$ cat config.mk
export PLATFORM = ihp-sg13g2
export DESIGN_NAME = wb_dma
export DESIGN_NICKNAME = d
export VERILOG_FILES = /design/src/rtl/wb_dma_pkg.sv /design/src/rtl/wb_dma.sv
export SDC_FILE = /design/constraint.sdc
export NUM_CORES = 1
export LEC_CHECK = 0
export BUFFER_PORTS_ARGS = -buffer_cell sg13g2_buf_4
export CAP_MARGIN = 15
export CORE_MARGIN = 22
export CORE_UTILIZATION = 61
export CTS_BUF_LIST = sg13g2_buf_4 sg13g2_buf_8
export DETAILED_ROUTE_END_ITERATION = 6
export PLACE_DENSITY = 0.88
export SKIP_LAST_GASP = 1
export SYNTH_ARGS = -nofsm -noshare
export SYNTH_HDL_FRONTEND = slang
export SYNTH_SLANG_ARGS = --single-unit
$ cat constraint.sdc
create_clock -name clk -period 3.81 [get_ports clk]
set_input_delay 0.1905 -clock clk [delete_from_list [all_inputs] [get_ports clk]]
set_output_delay 0.1905 -clock clk [all_outputs]
set_load 0.01 [all_outputs]
$ cat src/rtl/wb_dma_pkg.sv
// Shared register map, CTRL bit positions and FSM encodings for the wb_dma copy engine.
package wb_dma_pkg;

   localparam logic [1:0] REG_SRC  = 2'd0;
   localparam logic [1:0] REG_DST  = 2'd1;
   localparam logic [1:0] REG_LEN  = 2'd2;
   localparam logic [1:0] REG_CTRL = 2'd3;

   localparam int CTRL_START  = 0;
   localparam int CTRL_BUSY   = 1;
   localparam int CTRL_DONE   = 2;
   localparam int CTRL_IRQ_EN = 3;
   localparam int CTRL_ERR    = 4;

   typedef enum logic [1:0] {
      ST_IDLE  = 2'd0,
      ST_READ  = 2'd1,
      ST_WRITE = 2'd2
   } state_t;

endpackage

$ cat src/rtl/wb_dma.sv
// Single-channel Wishbone DMA: a register slave port programs SRC/DST/LEN and a master
// port copies LEN 32-bit words with classic read-then-write single cycles.
module wb_dma
   import wb_dma_pkg::*;
#(
   parameter int len_width = 16
) (
   input  logic        clk,
   input  logic        reset_n,
   input  logic [31:0] wbs_adr_i,
   input  logic [31:0] wbs_dat_i,
   output logic [31:0] wbs_dat_o,
   input  logic [3:0]  wbs_sel_i,
   input  logic        wbs_we_i,
   input  logic        wbs_stb_i,
   input  logic        wbs_cyc_i,
   output logic        wbs_ack_o,
   output logic [31:0] wbm_adr_o,
   output logic [31:0] wbm_dat_o,
   input  logic [31:0] wbm_dat_i,
   output logic [3:0]  wbm_sel_o,
   output logic        wbm_we_o,
   output logic        wbm_stb_o,
   output logic        wbm_cyc_o,
   input  logic        wbm_ack_i,
   input  logic        wbm_err_i,
   input  logic        wbm_rty_i,
   output logic        intr
);

   state_t               state, state_nx;
   logic [31:0]          src, src_nx, dst, dst_nx, data_reg, data_nx;
   logic [len_width-1:0] len, len_nx;
   logic                 done, done_nx, err, err_nx, irq_en, irq_en_nx, busy, busy_nx;
   logic                 ack_nx;
   logic [31:0]          rdat_nx;
   logic                 cyc_nx, we_nx;
   logic [31:0]          madr_nx, mdat_nx;
   logic [3:0]           sel_nx;
   logic                 slv_req, slv_wr, start;
   logic [1:0]           reg_sel;
   logic [31:0]          ctrl_rd;
   logic                 unused_ok;

   assign reg_sel   = wbs_adr_i[3:2];
   assign slv_req   = wbs_cyc_i & wbs_stb_i & ~wbs_ack_o;
   assign slv_wr    = slv_req & wbs_we_i;
   assign start     = slv_wr && (reg_sel == REG_CTRL) && wbs_dat_i[CTRL_START] && !busy;
   assign intr      = done & irq_en;
   assign unused_ok = ^{wbs_sel_i, wbs_adr_i[31:4], wbs_adr_i[1:0]};

   always_comb begin
      ctrl_rd              = '0;
      ctrl_rd[CTRL_BUSY]   = busy;
      ctrl_rd[CTRL_DONE]   = done;
      ctrl_rd[CTRL_IRQ_EN] = irq_en;
      ctrl_rd[CTRL_ERR]    = err;
   end

   // Register state plus every registered output.
   always_ff @(posedge clk or negedge reset_n) begin
      if (!reset_n) begin
         state     <= ST_IDLE;
         src       <= '0;
         dst       <= '0;
         len       <= '0;
         data_reg  <= '0;
         done      <= 1'b0;
         err       <= 1'b0;
         irq_en    <= 1'b0;
         busy      <= 1'b0;
         wbs_ack_o <= 1'b0;
         wbs_dat_o <= '0;
         wbm_cyc_o <= 1'b0;
         wbm_stb_o <= 1'b0;
         wbm_we_o  <= 1'b0;
         wbm_sel_o <= '0;
         wbm_adr_o <= '0;
         wbm_dat_o <= '0;
      end else begin
         state     <= state_nx;
         src       <= src_nx;
         dst       <= dst_nx;
         len       <= len_nx;
         data_reg  <= data_nx;
         done      <= done_nx;
         err       <= err_nx;
         irq_en    <= irq_en_nx;
         busy      <= busy_nx;
         wbs_ack_o <= ack_nx;
         wbs_dat_o <= rdat_nx;
         wbm_cyc_o <= cyc_nx;
         wbm_stb_o <= cyc_nx;
         wbm_we_o  <= we_nx;
         wbm_sel_o <= sel_nx;
         wbm_adr_o <= madr_nx;
         wbm_dat_o <= mdat_nx;
      end
   end

   // Slave accesses are applied first so that engine events later in this block take
   // priority (a DONE raised by the last beat beats a simultaneous DONE clear).
   always_comb begin
      state_nx  = state;
      src_nx    = src;
      dst_nx    = dst;
      len_nx    = len;
      data_nx   = data_reg;
      done_nx   = done;
      err_nx    = err;
      irq_en_nx = irq_en;
      busy_nx   = busy;
      ack_nx    = slv_req;
      rdat_nx   = wbs_dat_o;
      cyc_nx    = wbm_cyc_o;
      we_nx     = wbm_we_o;
      sel_nx    = wbm_sel_o;
      madr_nx   = wbm_adr_o;
      mdat_nx   = wbm_dat_o;

      if (slv_req && !wbs_we_i) begin
         unique case (reg_sel)
            REG_SRC:  rdat_nx = src;
            REG_DST:  rdat_nx = dst;
            REG_LEN:  rdat_nx = 32'(len);
            REG_CTRL: rdat_nx = ctrl_rd;
         endcase
      end

      if (slv_wr) begin
         unique case (reg_sel)
            REG_SRC:  if (!busy) src_nx = {wbs_dat_i[31:2], 2'b00};
            REG_DST:  if (!busy) dst_nx = {wbs_dat_i[31:2], 2'b00};
            REG_LEN:  if (!busy) len_nx = wbs_dat_i[len_width-1:0];
            REG_CTRL: begin
               irq_en_nx = wbs_dat_i[CTRL_IRQ_EN];
               if (wbs_dat_i[CTRL_DONE]) done_nx = 1'b0;
               if (wbs_dat_i[CTRL_ERR])  err_nx  = 1'b0;
            end
         endcase
      end

      unique case (state)
         ST_IDLE: begin
            cyc_nx = 1'b0;
            if (start) begin
               err_nx = 1'b0;
               if (len != '0) begin
                  state_nx = ST_READ;
                  busy_nx  = 1'b1;
                  done_nx  = 1'b0;
               end else begin
                  done_nx = 1'b1;
               end
            end
         end
         ST_READ, ST_WRITE: begin
            // A beat is launched only from a cycle with cyc low, which gives the one-cycle
            // gap between beats and after a retry.
            if (!wbm_cyc_o) begin
               cyc_nx = 1'b1;
               sel_nx = 4'hF;
               we_nx  = (state == ST_WRITE);
               if (state == ST_WRITE) begin
                  madr_nx = dst;
                  mdat_nx = data_reg;
               end else begin
                  madr_nx = src;
               end
            end else if (wbm_err_i) begin
               cyc_nx   = 1'b0;
               err_nx   = 1'b1;
               done_nx  = 1'b1;
               busy_nx  = 1'b0;
               state_nx = ST_IDLE;
            end else if (wbm_rty_i) begin
               cyc_nx = 1'b0;
            end else if (wbm_ack_i) begin
               cyc_nx = 1'b0;
               if (state == ST_READ) begin
                  data_nx  = wbm_dat_i;
                  state_nx = ST_WRITE;
               end else begin
                  src_nx = src + 32'd4;
                  dst_nx = dst + 32'd4;
                  len_nx = len - len_width'(1);
                  if (len == len_width'(1)) begin
                     done_nx  = 1'b1;
                     busy_nx  = 1'b0;
                     state_nx = ST_IDLE;
                  end else begin
                     state_nx = ST_READ;
                  end
               end
            end
         end
         default: begin
            cyc_nx   = 1'b0;
            state_nx = ST_IDLE;
         end
      endcase
   end

endmodule

==> metrics, run 1 <==
status=completed; unrepaired setup endpoints after global routing=false; starting density of the core=61.77%; Port Buffer Count=178; vias in the first global route=9291; Post-CTS Setup Inserts=0; Min-Delay Path Class=in -> reg; first-pass GRT wire length=68400 µm; Register-to-Register Path Depth=10; CTS sink cnt=218; post-synthesis sequential area ratio=51.97%; Die Ht=227.5 µm; Buf/Inv on CP=5; TAP cells=0; Worst-Skew Late Latency=0.27 ns; antenna viol nets, final=0; Detailed Routing Iterations Pass 1=5; slowest cell delay on critical path=0.45 ns; Total GRT Usage=11.39%; critical path startpoint category=flop; Die ar.=51780 µm²; fraction of layout cells with a size suffix above 1=17.63%; nets@finish=1453; Layout Area Growth over Synthesis=14.91%; Die Width=227.5 µm; Clock transition at path regs=0.03 ns; Final Core Density=70.98%; n_diodes=0; Cells after DPL=1310; Distinct cells, synth=36; post-DR wirelength/cell=33.61 µm; Max Cap Viol=0; Setup crit end kind=flop; Hold Path Stages=3; initial antenna violation count=0; Worst VDD drop=4666 µV; worst r2r src=state[1]; crit-path max FO=7; final hold vios=0; flop-to-flop setup slack=1.59 ns; Post-Synthesis Cells=1124; Hold EP=src[16]; Final Wtd Congestion=0.5687; Top cell by count, worst path=buf_1; Critical Path RT=3.95 ns; Arr. time, crit path=2.36 ns; via count=9371; cell family with most CP delay=simple AND/OR/NAND/NOR gates; commonest cells after routing, fill and taps aside=dfrbpq_1 (218), buf_4 (178), buf_1 (126); Slew headroom=67.88%; number of DRC markers in iteration 0=741; Std-Cell Rows=48; Synthesized Nets=1232; final worst path period need=2.216 ns; area of the core=33270 µm²; # setup viols final=0; fin. max-slew vios=0; H-tree depth=2; CTS max path bufs=3; drt total wl=45180 µm; Leakage=0.7710 µW; largest net degree at the start of global routing=9; vias per cell=6.972; Worst Hold Slack=0.1097 ns; final worst path period share=58.17%; FF-to-FF End=dst[26]; setup TNS=0 ns; Power per Cell Area=193.1 nW/µm²; final non-filler cell total=1344; pins over their fanout limit=0; Max Clk Rate=451.2 MHz; TritonCTS clock tree=built; critical path launch point=state[1]; Syn Area/Cell=18.28 µm²; synth warn=1; number of synthesized register bits=218; GR Overflow Total=0; CP Cell Sequence=nor2b_2 -> nand4_1 -> buf_1 -> buf_1 -> buf_1 -> buf_1 -> buf_1 -> nor4_2 -> nor3_1 -> nor3_1; most common cell after layout, fill and taps aside=dfrbpq_1; DR DRC count=0; DP Wirelength=36360 µm; Worst Path Class, Setup=reg -> reg; worst-margin pin slew=0.8053 ns; total CTS buffers=33; Slowest-stage cell, CP=nand4_1; # IOs=213; hold buffer count at cts=0; Synth Cell Area=20550 µm²; Max Clock Skew=0.009835 ns; post-CTS sizing=0; hold path startpoint=wbs_dat_i[16]; CTS Root Cell=buf_8
==> per-layer routing <==
metal   wire [µm]  GRT usage (%)
Metal2      21700          27.31
Metal3      21770          19.07
Metal4       1702        0.05136
Metal5         12              0
==> tightest hold or removal path, stage by stage <==
cell    delay (ns)
buf_4         0.06
nor2_1        0.06
nor3_1        0.04
==> cell usage after synthesis <==
| master | instances | area, µm² |
|---|---|---|
| nor2b_1 | 13 | 117.9 |
| buf_4 | 16 | 232.2 |
| or4_1 | 5 | 72.58 |
| nor2b_2 | 1 | 12.70 |
| nand3b_1 | 1 | 12.70 |
| and3_1 | 4 | 50.80 |
| dfrbpq_1 | 218 | 10680 |
| nor3_2 | 3 | 48.99 |
| nand4_1 | 19 | 206.8 |
| or2_1 | 10 | 90.72 |
| buf_2 | 35 | 317.5 |
| and3_2 | 1 | 12.70 |
| a21o_1 | 22 | 279.4 |
| nand2_2 | 1 | 10.89 |
| nand2b_1 | 13 | 117.9 |
| nor3_1 | 44 | 399.2 |
| mux4_1 | 4 | 152.4 |
| and2_1 | 38 | 344.7 |
| nand3_1 | 31 | 281.2 |
| mux2_1 | 116 | 2105 |
| buf_1 | 56 | 406.4 |
| a21oi_1 | 81 | 734.8 |
| xor2_1 | 1 | 14.52 |
| nor2_1 | 92 | 667.7 |
| inv_1 | 53 | 288.5 |
| nor2_2 | 1 | 10.89 |
| a22oi_1 | 23 | 249.5 |
| nor4_2 | 17 | 370.1 |
| and4_1 | 7 | 101.6 |
| nand2_1 | 56 | 406.4 |
| or3_1 | 2 | 25.40 |
| o21ai_1 | 64 | 580.6 |
| a221oi_1 | 45 | 653.2 |
| nor4_1 | 18 | 196.0 |
| xnor2_1 | 1 | 14.52 |
| buf_8 | 12 | 283.0 |
==> final cells by class <==
type	instances	area, µm²
clock buffers	33	778.4
clock inverters	1	18.14
fillers	1445	9654
inverters	53	288.5
multi-input cells	734	8343
flip-flops and latches	218	10680
repair buffers	305	3507
==> per-stage QoR <==
step	total power, µW	cell area (µm²)	worst slack (ns)
finish	4560	23610	1.594
global route	4656	23610	1.415
CTS	4563	23610	1.626
detailed placement	3393	22820	1.553
global placement	3385	22820	1.637
floorplan	3247	20550	2.563
==> logic make-up (layout without fill, tap and decap cells) <==
| group | count (synthesis) | in the layout | synth area share [%] |
|---|---|---|---|
| AND/OR/NAND/NOR | 377 | 377 | 17.31 |
| flip-flops | 218 | 218 | 51.97 |
| XOR/XNOR | 2 | 2 | 0.1413 |
| buffers and inverters | 172 | 392 | 7.435 |
| AO/OA/AOI/OAI | 235 | 235 | 12.15 |
| multiplexers | 120 | 120 | 10.98 |
==> how the worst max path moves through the flow <==
stage | cells after the start | to | slack, ns
final | 10 | dst[26] | 1.59
after CTS | 10 | dst[26] | 1.63
after global routing | 10 | dst[26] | 1.41
after detailed placement | 7 | data_reg[31] | 1.55
after global placement | 11 | dst[26] | 1.64
after floorplan | 10 | dst[19] | 2.56
==> where the power goes <==
part,internal [µW],switching [µW]
registers,3130,25.5
clock network,643,551
logic,104,108
Power figures use the tool's default switching activity.
==> run 2, diff against run 1 <==
--- a/config.mk
+++ b/config.mk
@@ -5,13 +5,14 @@
 export SDC_FILE = /design/constraint.sdc
 export NUM_CORES = 1
 export LEC_CHECK = 0
+export ABC_AREA = 1
 export BUFFER_PORTS_ARGS = -buffer_cell sg13g2_buf_4
 export CAP_MARGIN = 15
 export CORE_MARGIN = 22
-export CORE_UTILIZATION = 61
+export CORE_UTILIZATION = 57
 export CTS_BUF_LIST = sg13g2_buf_4 sg13g2_buf_8
 export DETAILED_ROUTE_END_ITERATION = 6
-export PLACE_DENSITY = 0.88
+export PLACE_DENSITY = 0.84
 export SKIP_LAST_GASP = 1
 export SYNTH_ARGS = -nofsm -noshare
 export SYNTH_HDL_FRONTEND = slang
==> constraint.sdc (replaced) <==
create_clock -name clk -period 2.1 [get_ports clk]
set_input_delay 0.105 -clock clk [delete_from_list [all_inputs] [get_ports clk]]
set_output_delay 0.105 -clock clk [all_outputs]
set_load 0.01 [all_outputs]
==> metrics, run 2 <==
status=completed; Max Clk Rate=482.1 MHz; mux cell area share after synthesis=6.138%; worst r2r src=dst[3]; slowest cell delay on critical path=0.21 ns; Die Width=226.2 µm; flop-to-flop setup slack=0.03 ns; Min-Delay Path Class=in -> reg; Port Buffer Count=178; final worst path period need=2.074 ns; commonest cells after routing, fill and taps aside=dfrbpq_1 (215), buf_4 (180), buf_1 (150); crit-path max FO=4; antenna viol nets, final=0; vias in the first global route=8949; Switch Pwr=3035 µW; post-synth top area share=56.45%; DP Wirelength=33960 µm; Slowest-stage cell, CP=dfrbpq_1; CTS Root Cell=buf_8; critical path startpoint category=flop; Synth Cell Area=18920 µm²; most common cell in the netlist=dfrbpq_1; Clk pwr share=16.9%; final non-filler cell total=1424; ys flop type=dfrbpq_1; Synthesized Nets=1224; CTS max path bufs=3; Leakage=0.7898 µW; Top cell by count, worst path=nand4_1; synth warn=1; first-pass GRT wire length=63990 µm; Std-Cell Rows=48; H-tree depth=2; fin. max-slew vios=0; # setup viols final=0; Power per Cell Area=554.1 nW/µm²; DR DRC count=0; post-synthesis sequential area ratio=56.45%; Cells after DPL=1377; most instantiated cells after synthesis=dfrbpq_1 (218), nor2_1 (136), nand2_1 (123); Hold EP=len[8]; Distinct cells, synth=31; nets@finish=1533; Max Cap Viol=0; largest cells by area after synthesis=dfrbpq_1 (56%), mux2_1 (6.1%), nor2_1 (5.2%), nand2_1 (4.7%), a21oi_1 (4.1%); worst-margin pin slew=0.4501 ns; GR Overflow Total=0; Arr. time, crit path=2.23 ns; Worst-Skew Late Latency=0.27 ns; Post-Synthesis Cells=1116; unrepaired setup endpoints after global routing=true; vias per cell=6.462; post-DR wirelength/cell=29.75 µm; Slew headroom=82.05%; CP Cell Sequence=nand2_2 -> inv_1 -> nand4_1 -> nor3_2 -> nand4_1 -> nor2_2 -> nand3_1 -> nor2_2 -> nand2_2 -> buf_1 -> nor2_1 -> nand4_1 -> nor3_2 -> nand4_1 -> buf_1 -> nand3_1 -> nand2_1; # IOs=213; number of DRC markers in iteration 0=429; Detailed Routing Iterations Pass 1=5; switch share=23.69%; Setup crit end kind=flop; final hold vios=0; Int Power=9774 µW; final worst path period share=98.77%; Register-to-Register Path Depth=17; via count=9202; hold path startpoint=wbs_dat_i[8]; Clock transition at path regs=0.03 ns; CTS sink cnt=218; Layout Area Growth over Synthesis=22.19%; xor/xnor cell area share of the yosys netlist=0.9207%; FF-to-FF End=dst[27]; Sequential Power Share=62.1%; Simple-Gate Fraction of Synth Area=16.09%; fraction of layout cells with a size suffix above 1=17.98%; Die ar.=51160 µm²; Total GRT Usage=10.72%; largest net degree at the start of global routing=9; Tot Pwr=12810 µW; Hold Path Stages=3; starting density of the core=57.32%; pins over their fanout limit=0; Max Clock Skew=0.009274 ns; TAP cells=0; Final Wtd Congestion=0.5878; number of synthesized register bits=218; Worst VDD drop=8919 µV; total CTS buffers=33; Compound-Gate Fraction of Synth Area=14.36%; post-synth top area cell=dfrbpq_1; drt total wl=42370 µm; Die Ht=226.2 µm; TritonCTS clock tree=built; Syn Area/Cell=16.95 µm²; Critical Path RT=2.25 ns; Comb power frac=21.0%; area of the core=33010 µm²; most common cell after layout, fill and taps aside=dfrbpq_1; initial antenna violation count=0; n_diodes=0; largest family of logic cells by synthesized area=simple AND/OR/NAND/NOR gates; Worst Path Class, Setup=reg -> reg
[run 2: worst max path at each step]
| stage | from | to | slack [ns] | cells after the start |
|---|---|---|---|---|
| floorplan | dst[5] | dst[31] | 0.09 | 16 |
| global placement | dst[4] | dst[31] | 0.08 | 16 |
| detailed placement | dst[4] | dst[31] | 0.03 | 16 |
| CTS | dst[4] | dst[31] | 0.02 | 16 |
| global route | dst[3] | dst[28] | -0.16 | 17 |
| finish | dst[3] | dst[27] | 0.03 | 17 |
[run 2: layout make-up]
type / count / area (µm²)
inverters: 106 / 606.0
clock buffers: 33 / 778.4
clock inverters: 1 / 18.14
fillers: 1461 / 9888
multi-input cells: 719 / 7118
flip-flops and latches: 218 / 10690
repair buffers: 347 / 3914
[run 2: repair_timing]
item / 4_1_cts / 5_1_grt
setup buffers: 0 / 11
endpoints found under the hold margin: 1 / 0
gates resized for setup: 0 / 10
setup endpoints to repair: 0 / 16
hold buffers: 2 / 0
[run 2: power by group through the flow]
stage,logic [µW],clock network (µW),registers (µW)
6_report,2680,2170,7950
5_1_grt,2970,2310,8060
4_1_cts,2700,2160,7930
3_5_place_dp,2660,0,7980
3_3_place_gp,2580,0,7930
2_1_floorplan,1400,0,7840
[run 2: routing by layer]
layer / part of all wire (%) / up-vias / track usage [%] / routed length [µm]
Metal5: 0.024 / - / 0 / 10
Metal4: 4.5 / 6 / 0.3370 / 1920
Metal3: 46 / 338 / 17.29 / 19400
Metal2: 50 / 4257 / 26.24 / 21040
Metal1: - / 4601 / - / -
[run 2: logic make-up after synthesis]
| kind of cell | count (synthesis) |
|---|---|
| multiplexers | 64 |
| XOR/XNOR | 12 |
| AO/OA/AOI/OAI | 268 |
| flip-flops | 218 |
| AND/OR/NAND/NOR | 375 |
| buffers and inverters | 179 |
[run 2: critical path: cells and delay by family (launching register included)]
kind / cells / cell delay [ns]
and+or+nand+nor: 14 / 1.47
buffers and inverters: 3 / 0.26
DFF: 1 / 0.21
[run 2: per-stage QoR]
| stage | instance area, µm² | setup WS (ns) | hold slack [ns] | TNS, ns | util (%) |
|---|---|---|---|---|---|
| final | 23120 | 0.02589 | 0.02188 | 0 | 70.04 |
| after global routing | 23120 | -0.1645 | 0.004714 | -1.181 | 70.04 |
| after CTS | 23010 | 0.01556 | 0.007202 | 0 | 69.71 |
| after detailed placement | 22180 | 0.02557 | 0.2773 | 0 | 67.20 |
| after global placement | 22180 | 0.07929 | 0.2749 | 0 | 67.20 |
| after floorplan | 18920 | 0.08806 | 0.2020 | 0 | - |
